[src/rtl/led_driver_pkg.sv]
// Shared definitions for the MAX7219 matrix driver: FSM states, frame size and the
// fixed init/row word table sent on every frame.
package led_driver_pkg;

   typedef enum logic [2:0] {IDLE, LOAD, SHIFT, LATCH, GAP} state_t;

   localparam int unsigned N_WORDS = 13;
   localparam int unsigned IDX_W   = 4;

   // Five register-init words followed by the eight row patterns.
   function automatic logic [15:0] frame_word(input logic [IDX_W-1:0] idx);
      case (idx)
         4'd0:    return 16'h0900;
         4'd1:    return 16'h0A08;
         4'd2:    return 16'h0B07;
         4'd3:    return 16'h0C01;
         4'd4:    return 16'h0F00;
         4'd5:    return 16'h013C;
         4'd6:    return 16'h0242;
         4'd7:    return 16'h03A5;
         4'd8:    return 16'h0481;
         4'd9:    return 16'h05A5;
         4'd10:   return 16'h0699;
         4'd11:   return 16'h0742;
         4'd12:   return 16'h083C;
         default: return '0;
      endcase
   endfunction

endpackage

[src/rtl/spi_tx_word.sv]
// 16-bit MSB-first SPI serialiser, CPOL=0: SCK half-period is CLK_DIV clocks,
// MOSI updates on the falling toggle, done pulses on the final falling toggle.
module spi_tx_word #(
   parameter int unsigned CLK_DIV = 4
) (
   input  logic        clk,
   input  logic        rst_n,
   input  logic        load,
   input  logic [15:0] data,
   output logic        done,
   output logic        sck,
   output logic        mosi
);

   localparam int unsigned DIV_W = (CLK_DIV > 1) ? $clog2(CLK_DIV) : 1;
   localparam logic [DIV_W-1:0] DIV_LAST = DIV_W'(CLK_DIV - 1);

   logic             busy;
   logic [DIV_W-1:0] div;
   logic [3:0]       bit_cnt;
   logic [14:0]      shreg;
   logic             tick;

   assign tick = busy && (div == DIV_LAST);
   assign done = tick && sck && (bit_cnt == 4'd15);

   // Bit 15 goes straight to MOSI on load, so only the remaining 15 bits are held.
   always_ff @(posedge clk or negedge rst_n) begin
      if (!rst_n) begin
         busy    <= 1'b0;
         div     <= '0;
         bit_cnt <= '0;
         shreg   <= '0;
         sck     <= 1'b0;
         mosi    <= 1'b0;
      end else if (load) begin
         busy    <= 1'b1;
         div     <= '0;
         bit_cnt <= '0;
         shreg   <= data[14:0];
         sck     <= 1'b0;
         mosi    <= data[15];
      end else if (busy) begin
         if (tick) begin
            div <= '0;
            sck <= ~sck;
            if (sck) begin
               if (bit_cnt == 4'd15) begin
                  busy <= 1'b0;
               end else begin
                  mosi    <= shreg[14];
                  shreg   <= {shreg[13:0], 1'b0};
                  bit_cnt <= bit_cnt + 4'd1;
               end
            end
         end else begin
            div <= div + 1'b1;
         end
      end
   end

endmodule

[src/rtl/led_driver.sv]
// Frame sequencer for a MAX7219-style 8x8 matrix: on a start edge sends 13 words
// (5 init + 8 rows) with CS framing, then reports ready again.
module led_driver
   import led_driver_pkg::*;
#(
   parameter int unsigned CLK_DIV = 4
) (
   input  logic in_clk,
   input  logic in_rst,
   input  logic in_IR_START,
   output logic out_IR_READY,
   output logic out_LED_CLK,
   output logic out_MOSI,
   output logic out_CS
);

   localparam int unsigned DIV_W = (CLK_DIV > 1) ? $clog2(CLK_DIV) : 1;
   localparam logic [DIV_W-1:0] DIV_LAST = DIV_W'(CLK_DIV - 1);
   localparam logic [IDX_W-1:0] LAST_IDX = IDX_W'(N_WORDS - 1);

   state_t           state, state_nxt;
   logic [IDX_W-1:0] word_idx, idx_nxt;
   logic [DIV_W-1:0] cnt, cnt_nxt;
   logic             cs_q, cs_nxt;
   logic             ready_q, ready_nxt;
   logic             start_prev;
   logic             start_pulse;
   logic             tx_load, tx_done, tx_sck, tx_mosi;

   assign start_pulse = in_IR_START & ~start_prev;

   spi_tx_word #(.CLK_DIV(CLK_DIV)) u_tx (
      .clk   (in_clk),
      .rst_n (in_rst),
      .load  (tx_load),
      .data  (frame_word(word_idx)),
      .done  (tx_done),
      .sck   (tx_sck),
      .mosi  (tx_mosi)
   );

   always_ff @(posedge in_clk or negedge in_rst) begin
      if (!in_rst) begin
         state      <= IDLE;
         word_idx   <= '0;
         cnt        <= '0;
         cs_q       <= 1'b1;
         ready_q    <= 1'b1;
         start_prev <= 1'b0;
      end else begin
         state      <= state_nxt;
         word_idx   <= idx_nxt;
         cnt        <= cnt_nxt;
         cs_q       <= cs_nxt;
         ready_q    <= ready_nxt;
         start_prev <= in_IR_START;
      end
   end

   // CS drops on entry to LOAD so the inter-word high time is exactly the GAP length.
   always_comb begin
      state_nxt = state;
      idx_nxt   = word_idx;
      cnt_nxt   = cnt;
      cs_nxt    = cs_q;
      ready_nxt = ready_q;
      tx_load   = 1'b0;
      case (state)
         IDLE: begin
            if (start_pulse) begin
               state_nxt = LOAD;
               idx_nxt   = '0;
               ready_nxt = 1'b0;
               cs_nxt    = 1'b0;
            end
         end
         LOAD: begin
            tx_load   = 1'b1;
            cnt_nxt   = '0;
            state_nxt = SHIFT;
         end
         SHIFT: begin
            if (tx_done) begin
               cnt_nxt   = '0;
               state_nxt = LATCH;
            end
         end
         LATCH: begin
            if (cnt == DIV_LAST) begin
               cnt_nxt   = '0;
               cs_nxt    = 1'b1;
               state_nxt = GAP;
            end else begin
               cnt_nxt = cnt + 1'b1;
            end
         end
         GAP: begin
            if (cnt == DIV_LAST) begin
               cnt_nxt = '0;
               if (word_idx == LAST_IDX) begin
                  state_nxt = IDLE;
                  ready_nxt = 1'b1;
               end else begin
                  idx_nxt   = word_idx + 1'b1;
                  cs_nxt    = 1'b0;
                  state_nxt = LOAD;
               end
            end else begin
               cnt_nxt = cnt + 1'b1;
            end
         end
         default: state_nxt = IDLE;
      endcase
   end

   assign out_IR_READY = ready_q;
   assign out_CS       = cs_q;
   assign out_LED_CLK  = tx_sck;
   assign out_MOSI     = tx_mosi & ~cs_q;

endmodule

[config.mk]
export PLATFORM = ihp-sg13g2
export DESIGN_NAME = led_driver
export DESIGN_NICKNAME = d
export VERILOG_FILES = /design/src/rtl/led_driver_pkg.sv /design/src/rtl/spi_tx_word.sv /design/src/rtl/led_driver.sv
export SDC_FILE = /design/constraint.sdc
export NUM_CORES = 1
export LEC_CHECK = 0
export BUFFER_PORTS_ARGS = -buffer_cell sg13g2_buf_2
export CAP_MARGIN = 15
export CORE_ASPECT_RATIO = 0.8
export CORE_MARGIN = 20
export CORE_UTILIZATION = 53
export CTS_BUF_LIST = sg13g2_buf_16
export DETAILED_ROUTE_END_ITERATION = 12
export GPL_TIMING_DRIVEN = 0
export PLACE_DENSITY_LB_ADDON = 0.12
export SLEW_MARGIN = 20
export SYNTH_ARGS = -nofsm -noshare
export SYNTH_HDL_FRONTEND = slang
export SYNTH_SLANG_ARGS = --single-unit
[constraint.sdc]
create_clock -name in_clk -period 2.6 [get_ports in_clk]
set_input_delay 0.13 -clock in_clk [delete_from_list [all_inputs] [get_ports in_clk]]
set_output_delay 0.13 -clock in_clk [all_outputs]
set_load 0.02 [all_outputs]
==> results of run 1 <==
-- path summary, 6_finish.rpt --
path / from / to / slack, ns / cells after the start
max reg2reg: state[2] / u_tx.shreg[11] / 1.22 / 7
max in group asynchronous: in_rst / u_tx.shreg[8] / 1.80 / 4
min reg2reg: u_tx.shreg[14] / u_tx.mosi / 0.29 / 2
max: state[2] / u_tx.shreg[11] / 1.22 / 7
min: in_IR_START / start_prev / 0.07 / 1
min in group asynchronous: in_rst / u_tx.shreg[1] / 0.25 / 2
-- logic make-up (layout without fill, tap and decap cells) --
group	after synthesis	after routing	share of synthesized area [%]
AND/OR/NAND/NOR	98	98	23.13
AO/OA/AOI/OAI	55	55	15.59
flip-flops	36	36	47.23
buffers and inverters	24	62	7.143
multiplexers	11	11	5.345
XOR/XNOR	4	4	1.555
-- critical path, delay by kind of cell (launching register included) --
kind	cells	cell delay, ns
mux	1	0.20
simple gates	2	0.35
flops	1	0.16
buf+inv	4	0.54
-- where the power goes --
part / total [W] / internal [W] / switching [W]
clock network: 0.000696 / 0.000506 / 0.000190
logic: 0.0000109 / 0.00000255 / 0.00000835
registers: 0.000736 / 0.000735 / 0.000000146
-- layout by cell type (no fill, tap or decap), drive strengths merged, types with 3 or more instances in the layout --
cell	n
a221oi	7
and2	5
a22oi	8
and4	3
buf	50
nor2	16
or2	4
inv	12
nor2b	10
nand2b	12
o21ai	19
nand3	9
a21o	8
dfrbpq	36
a21oi	13
nor3	9
mux2	11
nand2	25
-- through the flow --
stage / power [W] / util [%] / instances / hold WS (ns)
3_3_place_gp: 0.0007492 / 56.36 / 234 / 0.2272
4_1_cts: 0.001449 / 64.80 / 266 / 0.06381
6_report: 0.001443 / 64.80 / 266 / 0.07183
2_1_floorplan: 0.0007419 / - / 228 / 0.1622
3_5_place_dp: 0.0007516 / 58.41 / 253 / 0.2296
5_1_grt: 0.001469 / 64.80 / 266 / 0.07105
-- final cells by class --
class / instances / share of cell area [%]
Clock inverter: 4 / 0.4998
Sequential cell: 36 / 40.48
Timing Repair Buffer: 25 / 4.415
Buffer: 16 / 5.123
Inverter: 8 / 0.9996
Clock buffer: 9 / 9.371
Multi-Input combinational cell: 168 / 39.11
-- cells in the mapped netlist (2+ instances only) --
cell      count  area share (%)
mux2_1       11             5.3
dfrbpq_1     36              47
o21ai_1      19             4.6
and2_1        5             1.2
nand3_1       9             2.2
nor2_2        2            0.58
nor2_1       14             2.7
buf_4         2            0.78
nor2b_1       8             1.9
buf_2         6             1.5
xor2_1        2            0.78
nand4_1       2            0.58
buf_1         3            0.58
a21oi_1      13             3.2
nor2b_2       2            0.68
a21o_1        7             2.4
nor3_1        9             2.2
or2_1         4            0.97
xnor2_1       2            0.78
and4_1        2            0.78
a22oi_1       8             2.3
buf_8         5             3.2
nand2_1      25             4.9
nand2b_1     12             2.9
a221oi_1      7             2.7
inv_1         8             1.2
-- routing by layer --
metal   vias up  GRT usage (%)  share of wire (%)
Metal1      898              -                  -
Metal2      788          15.60                 55
Metal3       34          9.422                 43
Metal4        0              0                1.9
Metal5        -              0                  0
-- registers in the layout, summed over array words and instances (netlist names) --
signal,cells
u_tx.busy,1
u_tx.div,2
start_prev,1
word_idx,4
u_tx.mosi,1
out_IR_READY,1
out_CS,1
u_tx.bit_cnt,4
cnt,2
state,3
u_tx.sck,1
u_tx.shreg,15
==> results_dict.tcl, run 1 <==
set metrics [dict create \
    floorplan.initialDensity_pct 55.55 \
    final_cell_area_um2 4356 \
    first_pass_iters 4 \
    setup_ws_ns 1.224 \
    final_nets 267 \
    setup_viol 0 \
    crit_type "flop to flop" \
    slew_viol_final 0 \
    fp-row-count 19 \
    powerDensity_nw_per_um2 331.2 \
    end_kind "flop" \
    grt_use_total_pct 6.028 \
    post-place-ws_ns 1.245 \
    drtIter0Drc 82 \
    critPathMostFrequentCell "buf_1" \
    wl_per_cell_um 23.47 \
    status "finished clean" \
    h-tree-depth 3 \
    fanout_violations 0 \
    min_period_ns 1.376 \
    ys.flop_type "dfrbpq_1" \
    slowest_stage "nor2_2" \
    metal2_length_um 3406 \
    worstHoldPathType "input port to flop" \
    diodes 0 \
    totalWireLength_um 6242 \
    ir_worst_vdd_v 0.001458 \
    ioPinCount 7 \
    antenna_found_initial 0 \
    ys_ff_latch 36 \
    worst_pin_slew_ns 0.2413 \
    worst-path-max-fanout 8 \
    drive_above_1_share_pct 12.78 \
    syn_to_final_growth_pct 16.67 \
    hold_viol 0 \
    ant_nets 0 \
    grt_setup_unrepaired "false" \
    path_clk_slew_ns 0.02 \
    wl_metal4_um 120 \
    synth_cells 228 \
    dp_hpwl_um 4656 \
    clock_sinks 36 \
    die_area_um2 15400 \
    yosysSeqAreaShare_pct 47.23 \
    synth_area_per_cell_um2 16.38 \
    die_x_um 133.8 \
    fin_crit_sh_pct 52.92 \
    routed_via_density 6.466 \
    tns_ns 0 \
    regArea_um2 1764 \
    start_kind "flop" \
    nWellTaps 0 \
    yosysUniqueCellTypes 31 \
    clock_latency_ns 0.16 \
    fmax_mhz 726.9 \
    cts_tree "built" \
    cp.arrival_ns 1.42 \
    drc 0 \
    io_buffers 6 \
    fill_cells 345 \
    cts_buffer_depth 2 \
    overflow 0 \
    crit_chain "buf_4 > buf_1 > nand2b_1 > nor2_2 > buf_2 > buf_1 > mux2_1" \
    root_buffer "buf_16" \
    synth_nets 231 \
    grt_pass1_wl_um 10280 \
    cts_setup_buffers 0 \
    finClkSkew_ns 0.005224 \
    place_congestion 0.4629 \
    fp.dieH_um 115.1 \
    multi_input_area_um2 1704 \
    grt_max_degree 9 \
    postCtsHoldBufs 0 \
    crit_required_ns 2.64 \
    first_global_vias 1747 \
    cts_buffers 9 \
    dpl_cell_area_um2 3926 \
    leakagePower_nw 176.8 \
    post_cts_resize_count 0 \
    vias 1720 \
    slew-limit-headroom_pct 90.38 \
    ys_warn_count 1 \
    wl_metal3_um 2715 \
    maxCapViolCount 0 \
    cp_slowest_stage_delay_ns 0.20 \
    syn_area_um2 3734 \
    coreArea_um2 6722 \
]
No activity file was read; power rests on OpenSTA's default activity.
==> run 2: changes to the inputs <==
Settings changed: ABC_AREA from default to 1.
Clock period 2.6 ns to 1.2 ns, I/O delays scaled along.
==> results_dict.tcl, run 2 <==
set metrics [dict create \
    regArea_um2 1764 \
    first_global_vias 1745 \
    start_kind "flop" \
    die_area_um2 14950 \
    synth.largest_area_cell "dfrbpq_1" \
    cp_slowest_stage_delay_ns 0.22 \
    p_sw_w 0.0004376 \
    routed_via_density 5.797 \
    critPathMostFrequentCell "buf_2" \
    wl_per_cell_um 21.08 \
    final_core_util_pct 67.72 \
    path_clk_slew_ns 0.02 \
    ys_warn_count 1 \
    grt_max_degree 9 \
    setup_viol 0 \
    drive_above_1_share_pct 13.75 \
    synthTopCellsByCount "nand2_1 (75), dfrbpq_1 (36), inv_1 (28), nor2_1 (28), nand3_1 (25)" \
    slew-limit-headroom_pct 89.88 \
    fp.dieH_um 113.5 \
    synth_area_leaders "dfrbpq_1 (49%), nand2_1 (15%), nand3_1 (6.3%)" \
    finClkSkew_ns 0.004378 \
    vias 1687 \
    worst_pin_slew_ns 0.2537 \
    multi_input_area_um2 1560 \
    first_pass_iters 4 \
    worstHoldPathType "flop to flop" \
    grt_setup_unrepaired "false" \
    synth_area_per_cell_um2 13.85 \
    metal2_length_um 3183 \
    min_period_ns 1.105 \
    overflow 0 \
    final_nets 292 \
    fin_crit_sh_pct 92.09 \
    syn_area_um2 3574 \
    synth_top_area_share_pct 49.34 \
    power_frac_clock_pct 48.2 \
    dp_hpwl_um 4459 \
    powerDensity_nw_per_um2 748.2 \
    wl_metal4_um 160 \
    hold_viol 0 \
    combinationalPowerShare_pct 0.8 \
    ys.flop_type "dfrbpq_1" \
    slowest_stage "dfrbpq_1" \
    antenna_found_initial 0 \
    io_buffers 6 \
    grt_use_total_pct 6.461 \
    ant_nets 0 \
    yosysUniqueCellTypes 22 \
    final_cell_mix "nand2_1 (73), dfrbpq_1 (36), inv_1 (29), nor2_1 (27), nand3_1 (25)" \
    end_kind "flop" \
    largestRegisters "u_tx.shreg x15, u_tx.bit_cnt x4, word_idx x4" \
    crit_required_ns 1.24 \
    yosysSeqAreaShare_pct 49.34 \
    status "finished clean" \
    diodes 0 \
    p_int_w 0.002706 \
    place_congestion 0.4629 \
    totalWireLength_um 6134 \
    nWellTaps 0 \
    ys_ff_latch 36 \
    clock_latency_ns 0.16 \
    switching_share_pct 13.92 \
    fill_cells 305 \
    fanout_violations 0 \
    slew_viol_final 0 \
    die_x_um 131.8 \
    coreArea_um2 6205 \
    ir_worst_vdd_v 0.004575 \
    regMostFlops "u_tx.shreg" \
    fmax_mhz 904.9 \
    syn_to_final_growth_pct 17.56 \
    cts_tree "built" \
    yosysMostFrequentCell "nand2_1" \
    synth_cells 258 \
    maxCapViolCount 0 \
    fp-row-count 18 \
    cts_buffer_depth 2 \
    root_buffer "buf_16" \
    clock_sinks 36 \
    floorplan.initialDensity_pct 57.60 \
    drtIter0Drc 122 \
    cts_buffers 9 \
    crit_chain "nand3_1 > nor2b_2 > buf_2 > a21oi_2 > buf_2 > buf_2 > nand2_1 > nand2_1" \
    crit_type "flop to flop" \
    post-place-ws_ns -0.07523 \
    wl_metal3_um 2790 \
    mostFrequentLayoutCell "nand2_1" \
    tns_ns 0 \
    cp.arrival_ns 1.14 \
    drc 0 \
    leakagePower_nw 152.4 \
    grt_pass1_wl_um 10430 \
    worst-path-max-fanout 8 \
    largest_reg_flops 15 \
    setup_ws_ns 0.09486 \
    synth_nets 261 \
    ioPinCount 7 \
    h-tree-depth 3 \
    seq_power_share_pct 51.0 \
]
[run 2: critical path: cells and delay by family (launching register included)]
kind                   cells  cell delay [ns]
and+or+nand+nor            4             0.34
buffers and inverters      3             0.34
DFF                        1             0.22
AOI/OAI and AO/OA          1             0.08
[run 2: metrics by stage]
step / power, W / hold WS (ns) / area, um^2 / cells
after floorplan: 0.001617 / 0.09223 / 3574 / 258
after global placement: 0.001633 / 0.1569 / 3629 / 264
after detailed placement: 0.001638 / 0.1577 / 3701 / 274
after CTS: 0.003160 / 0.2875 / 4184 / 291
after global routing: 0.003210 / 0.3116 / 4202 / 291
final: 0.003144 / 0.2899 / 4202 / 291
[run 2: cell families (layout without fill, tap and decap cells)]
group | after synthesis | count (layout) | share of synthesized area (%)
AND/OR/NAND/NOR | 151 | 151 | 33.45
flip-flops | 36 | 36 | 49.34
buffers and inverters | 36 | 69 | 7.513
AO/OA/AOI/OAI | 32 | 32 | 8.475
XOR/XNOR | 3 | 3 | 1.218
[run 2: path summary, 6_finish.rpt]
check | startpoint | to | slack, ns | cells after the start
max in group asynchronous | in_rst | u_tx.shreg[7] | 0.56 | 3
worst max register to register | u_tx.div[1] | u_tx.shreg[1] | 0.09 | 8
worst min register to register | u_tx.bit_cnt[1] | u_tx.bit_cnt[1] | 0.29 | 2
min in group asynchronous | in_rst | word_idx[3] | 0.30 | 2
worst min-delay path | u_tx.bit_cnt[1] | u_tx.bit_cnt[1] | 0.29 | 2
worst max-delay path | u_tx.div[1] | u_tx.shreg[1] | 0.09 | 8
[run 2: power groups by stage]
stage / clock network [W] / logic (W) / registers (W)
final: 0.00152 / 0.0000249 / 0.00160
after floorplan: 0 / 0.00000125 / 0.00162
after detailed placement: 0 / 0.0000234 / 0.00161
after global placement: 0 / 0.0000188 / 0.00161
after CTS: 0.00153 / 0.0000253 / 0.00160
after global routing: 0.00158 / 0.0000283 / 0.00160
[run 2: final cells by class]
cell class / count / share of cell area, %
Sequential cell: 36 / 41.97
Multi-Input combinational cell: 186 / 37.13
Clock buffer: 9 / 9.715
Timing Repair Buffer: 20 / 4.145
Inverter: 29 / 4.016
Buffer: 7 / 2.504
Clock inverter: 4 / 0.5181
[run 2: repair_timing]
action	CTS	global route
endpoints found under the hold margin	1	0
setup buffers	3	0
gates resized for setup	4	8
pin swaps	0	1
setup endpoints to repair	12	16
hold buffers	1	0
[run 2: layer usage]
metal	share of wire, %	GRT usage (%)	vias up
Metal3	45	10.21	31
Metal1	-	-	911
Metal4	2.6	0.06517	0
Metal2	52	16.49	745
Metal5	0	0	-
==> run 3: changes to the inputs <==
Settings changed: CORE_UTILIZATION 53 to 50.
==> results_dict.tcl, run 3 (synthesis results as in run 2) <==
set metrics [dict create \
    nWellTaps 0 \
    drive_above_1_share_pct 13.27 \
    crit_chain "nand2_2 > nor2_1 > inv_1 > nand2_2 > nand2_2 > buf_8 > buf_2 > o21ai_1" \
    routed_via_density 5.554 \
    final_cell_mix "nand2_1 (74), dfrbpq_1 (36), inv_1 (31), nand3_1 (25), nor2_1 (25)" \
    slew-limit-headroom_pct 90.38 \
    crit_type "flop to flop" \
    ioPinCount 7 \
    root_buffer "buf_16" \
    ant_nets 0 \
    clock_sinks 36 \
    setup_viol 0 \
    diodes 0 \
    post-place-ws_ns -0.05214 \
    coreArea_um2 6757 \
    worst-path-max-fanout 8 \
    grt_pass1_wl_um 9964 \
    clock_latency_ns 0.16 \
    status "finished clean" \
    floorplan.initialDensity_pct 52.90 \
    multi_input_area_um2 1564 \
    syn_to_final_growth_pct 18.17 \
    cts_buffers 9 \
    place_congestion 0.4629 \
    min_period_ns 1.079 \
    grt_max_degree 9 \
    h-tree-depth 3 \
    power_w 0.003139 \
    critPathMostFrequentCell "nand2_2" \
    setup_ws_ns 0.1212 \
    hold_viol 0 \
    grt_use_total_pct 5.638 \
    die_x_um 134.5 \
    slew_viol_final 0 \
    drc 0 \
    slowest_stage "dfrbpq_1" \
    largest_reg_flops 15 \
    dp_hpwl_um 4271 \
    fin_crit_sh_pct 89.90 \
    fill_cells 353 \
    die_area_um2 15560 \
    totalWireLength_um 5745 \
    worst_pin_slew_ns 0.2413 \
    path_clk_slew_ns 0.02 \
    mostFrequentLayoutCell "nand2_1" \
    regArea_um2 1764 \
    fanout_violations 0 \
    cp.arrival_ns 1.10 \
    cts_buffer_depth 2 \
    wl_per_cell_um 19.54 \
    dpl_cell_area_um2 3709 \
    regMostFlops "u_tx.shreg" \
    io_buffers 6 \
    drtIter0Drc 73 \
    fp.dieH_um 115.6 \
    fp-row-count 19 \
    crit_required_ns 1.23 \
    worstHoldPathType "input port to asynchronous set/reset pin" \
    maxCapViolCount 0 \
    final_cell_area_um2 4224 \
    finClkSkew_ns 0.002948 \
    ir_worst_vdd_v 0.005375 \
    largestRegisters "u_tx.shreg x15, u_tx.bit_cnt x4, word_idx x4" \
    powerDensity_nw_per_um2 743.2 \
    vias 1633 \
    grt_setup_unrepaired "false" \
    first_pass_iters 4 \
    first_global_vias 1749 \
    antenna_found_initial 0 \
    crit_family "simple AND/OR/NAND/NOR gates" \
    leakagePower_nw 184.0 \
    cts_tree "built" \
    overflow 0 \
    start_kind "flop" \
    final_nets 295 \
    fmax_mhz 926.9 \
    end_kind "flop" \
    cp_slowest_stage_delay_ns 0.21 \
    crit_buf_inv 3 \
]
## run 3: cell count changes in the layout (fill, tap and decap cells not counted), sizes merged
cell  before  now
buf       35   38
## run 3: cell type report
cell class | instances | share of cell area [%]
clock buffers | 9 | 9.665
multi-input cells | 186 | 37.03
inverters | 29 | 3.909
clock inverters | 4 | 0.5155
flip-flops and latches | 36 | 41.75
plain buffers | 7 | 2.491
repair buffers | 23 | 4.639
## run 3: path summary, 6_finish.rpt
kind	from	endpoint	slack, ns	depth (start not counted)
min in group in_clk	u_tx.shreg[12]	u_tx.shreg[13]	0.29	2
max	u_tx.bit_cnt[0]	u_tx.shreg[12]	0.12	8
min	in_rst	u_tx.div[0]	0.23	2
min reg2reg	u_tx.shreg[12]	u_tx.shreg[13]	0.29	2
max in group asynchronous	in_rst	out_CS	0.67	3
max reg2reg	u_tx.bit_cnt[0]	u_tx.shreg[12]	0.12	8
## run 3: repair_timing
action,CTS,global route
endpoints found under the setup margin,9,19
pin swaps,0,2
setup buffers,1,4
hold endpoints to repair,1,0
hold buffers,1,0
resized for setup,2,8
## run 3: metal layers
metal	track usage (%)	routed length (um)	vias up	share of wire, %
Metal5	0	0	-	0
Metal4	0	65	0	1.1
Metal3	9.579	2701	10	47
Metal2	13.34	2978	709	52
Metal1	-	-	914	-
## run 3: report_power, final
part | switching [W] | total, W | internal (W)
logic | 0.0000184 | 0.0000253 | 0.00000686
clock network | 0.000413 | 0.00151 | 0.00110
registers | 0.000000234 | 0.00160 | 0.00160
total | 0.000432 | 0.00314 | 0.00271
## run 3: stage by stage
stage / hold WS, ns / util (%) / instances / TNS [ns]
2_1_floorplan: 0.09223 / - / 258 / 0
3_3_place_gp: 0.1594 / 53.71 / 264 / 0
3_5_place_dp: 0.1609 / 54.89 / 275 / -0.2283
4_1_cts: 0.2460 / 61.68 / 290 / 0
5_1_grt: 0.2572 / 62.51 / 294 / 0
6_report: 0.2298 / 62.51 / 294 / 0
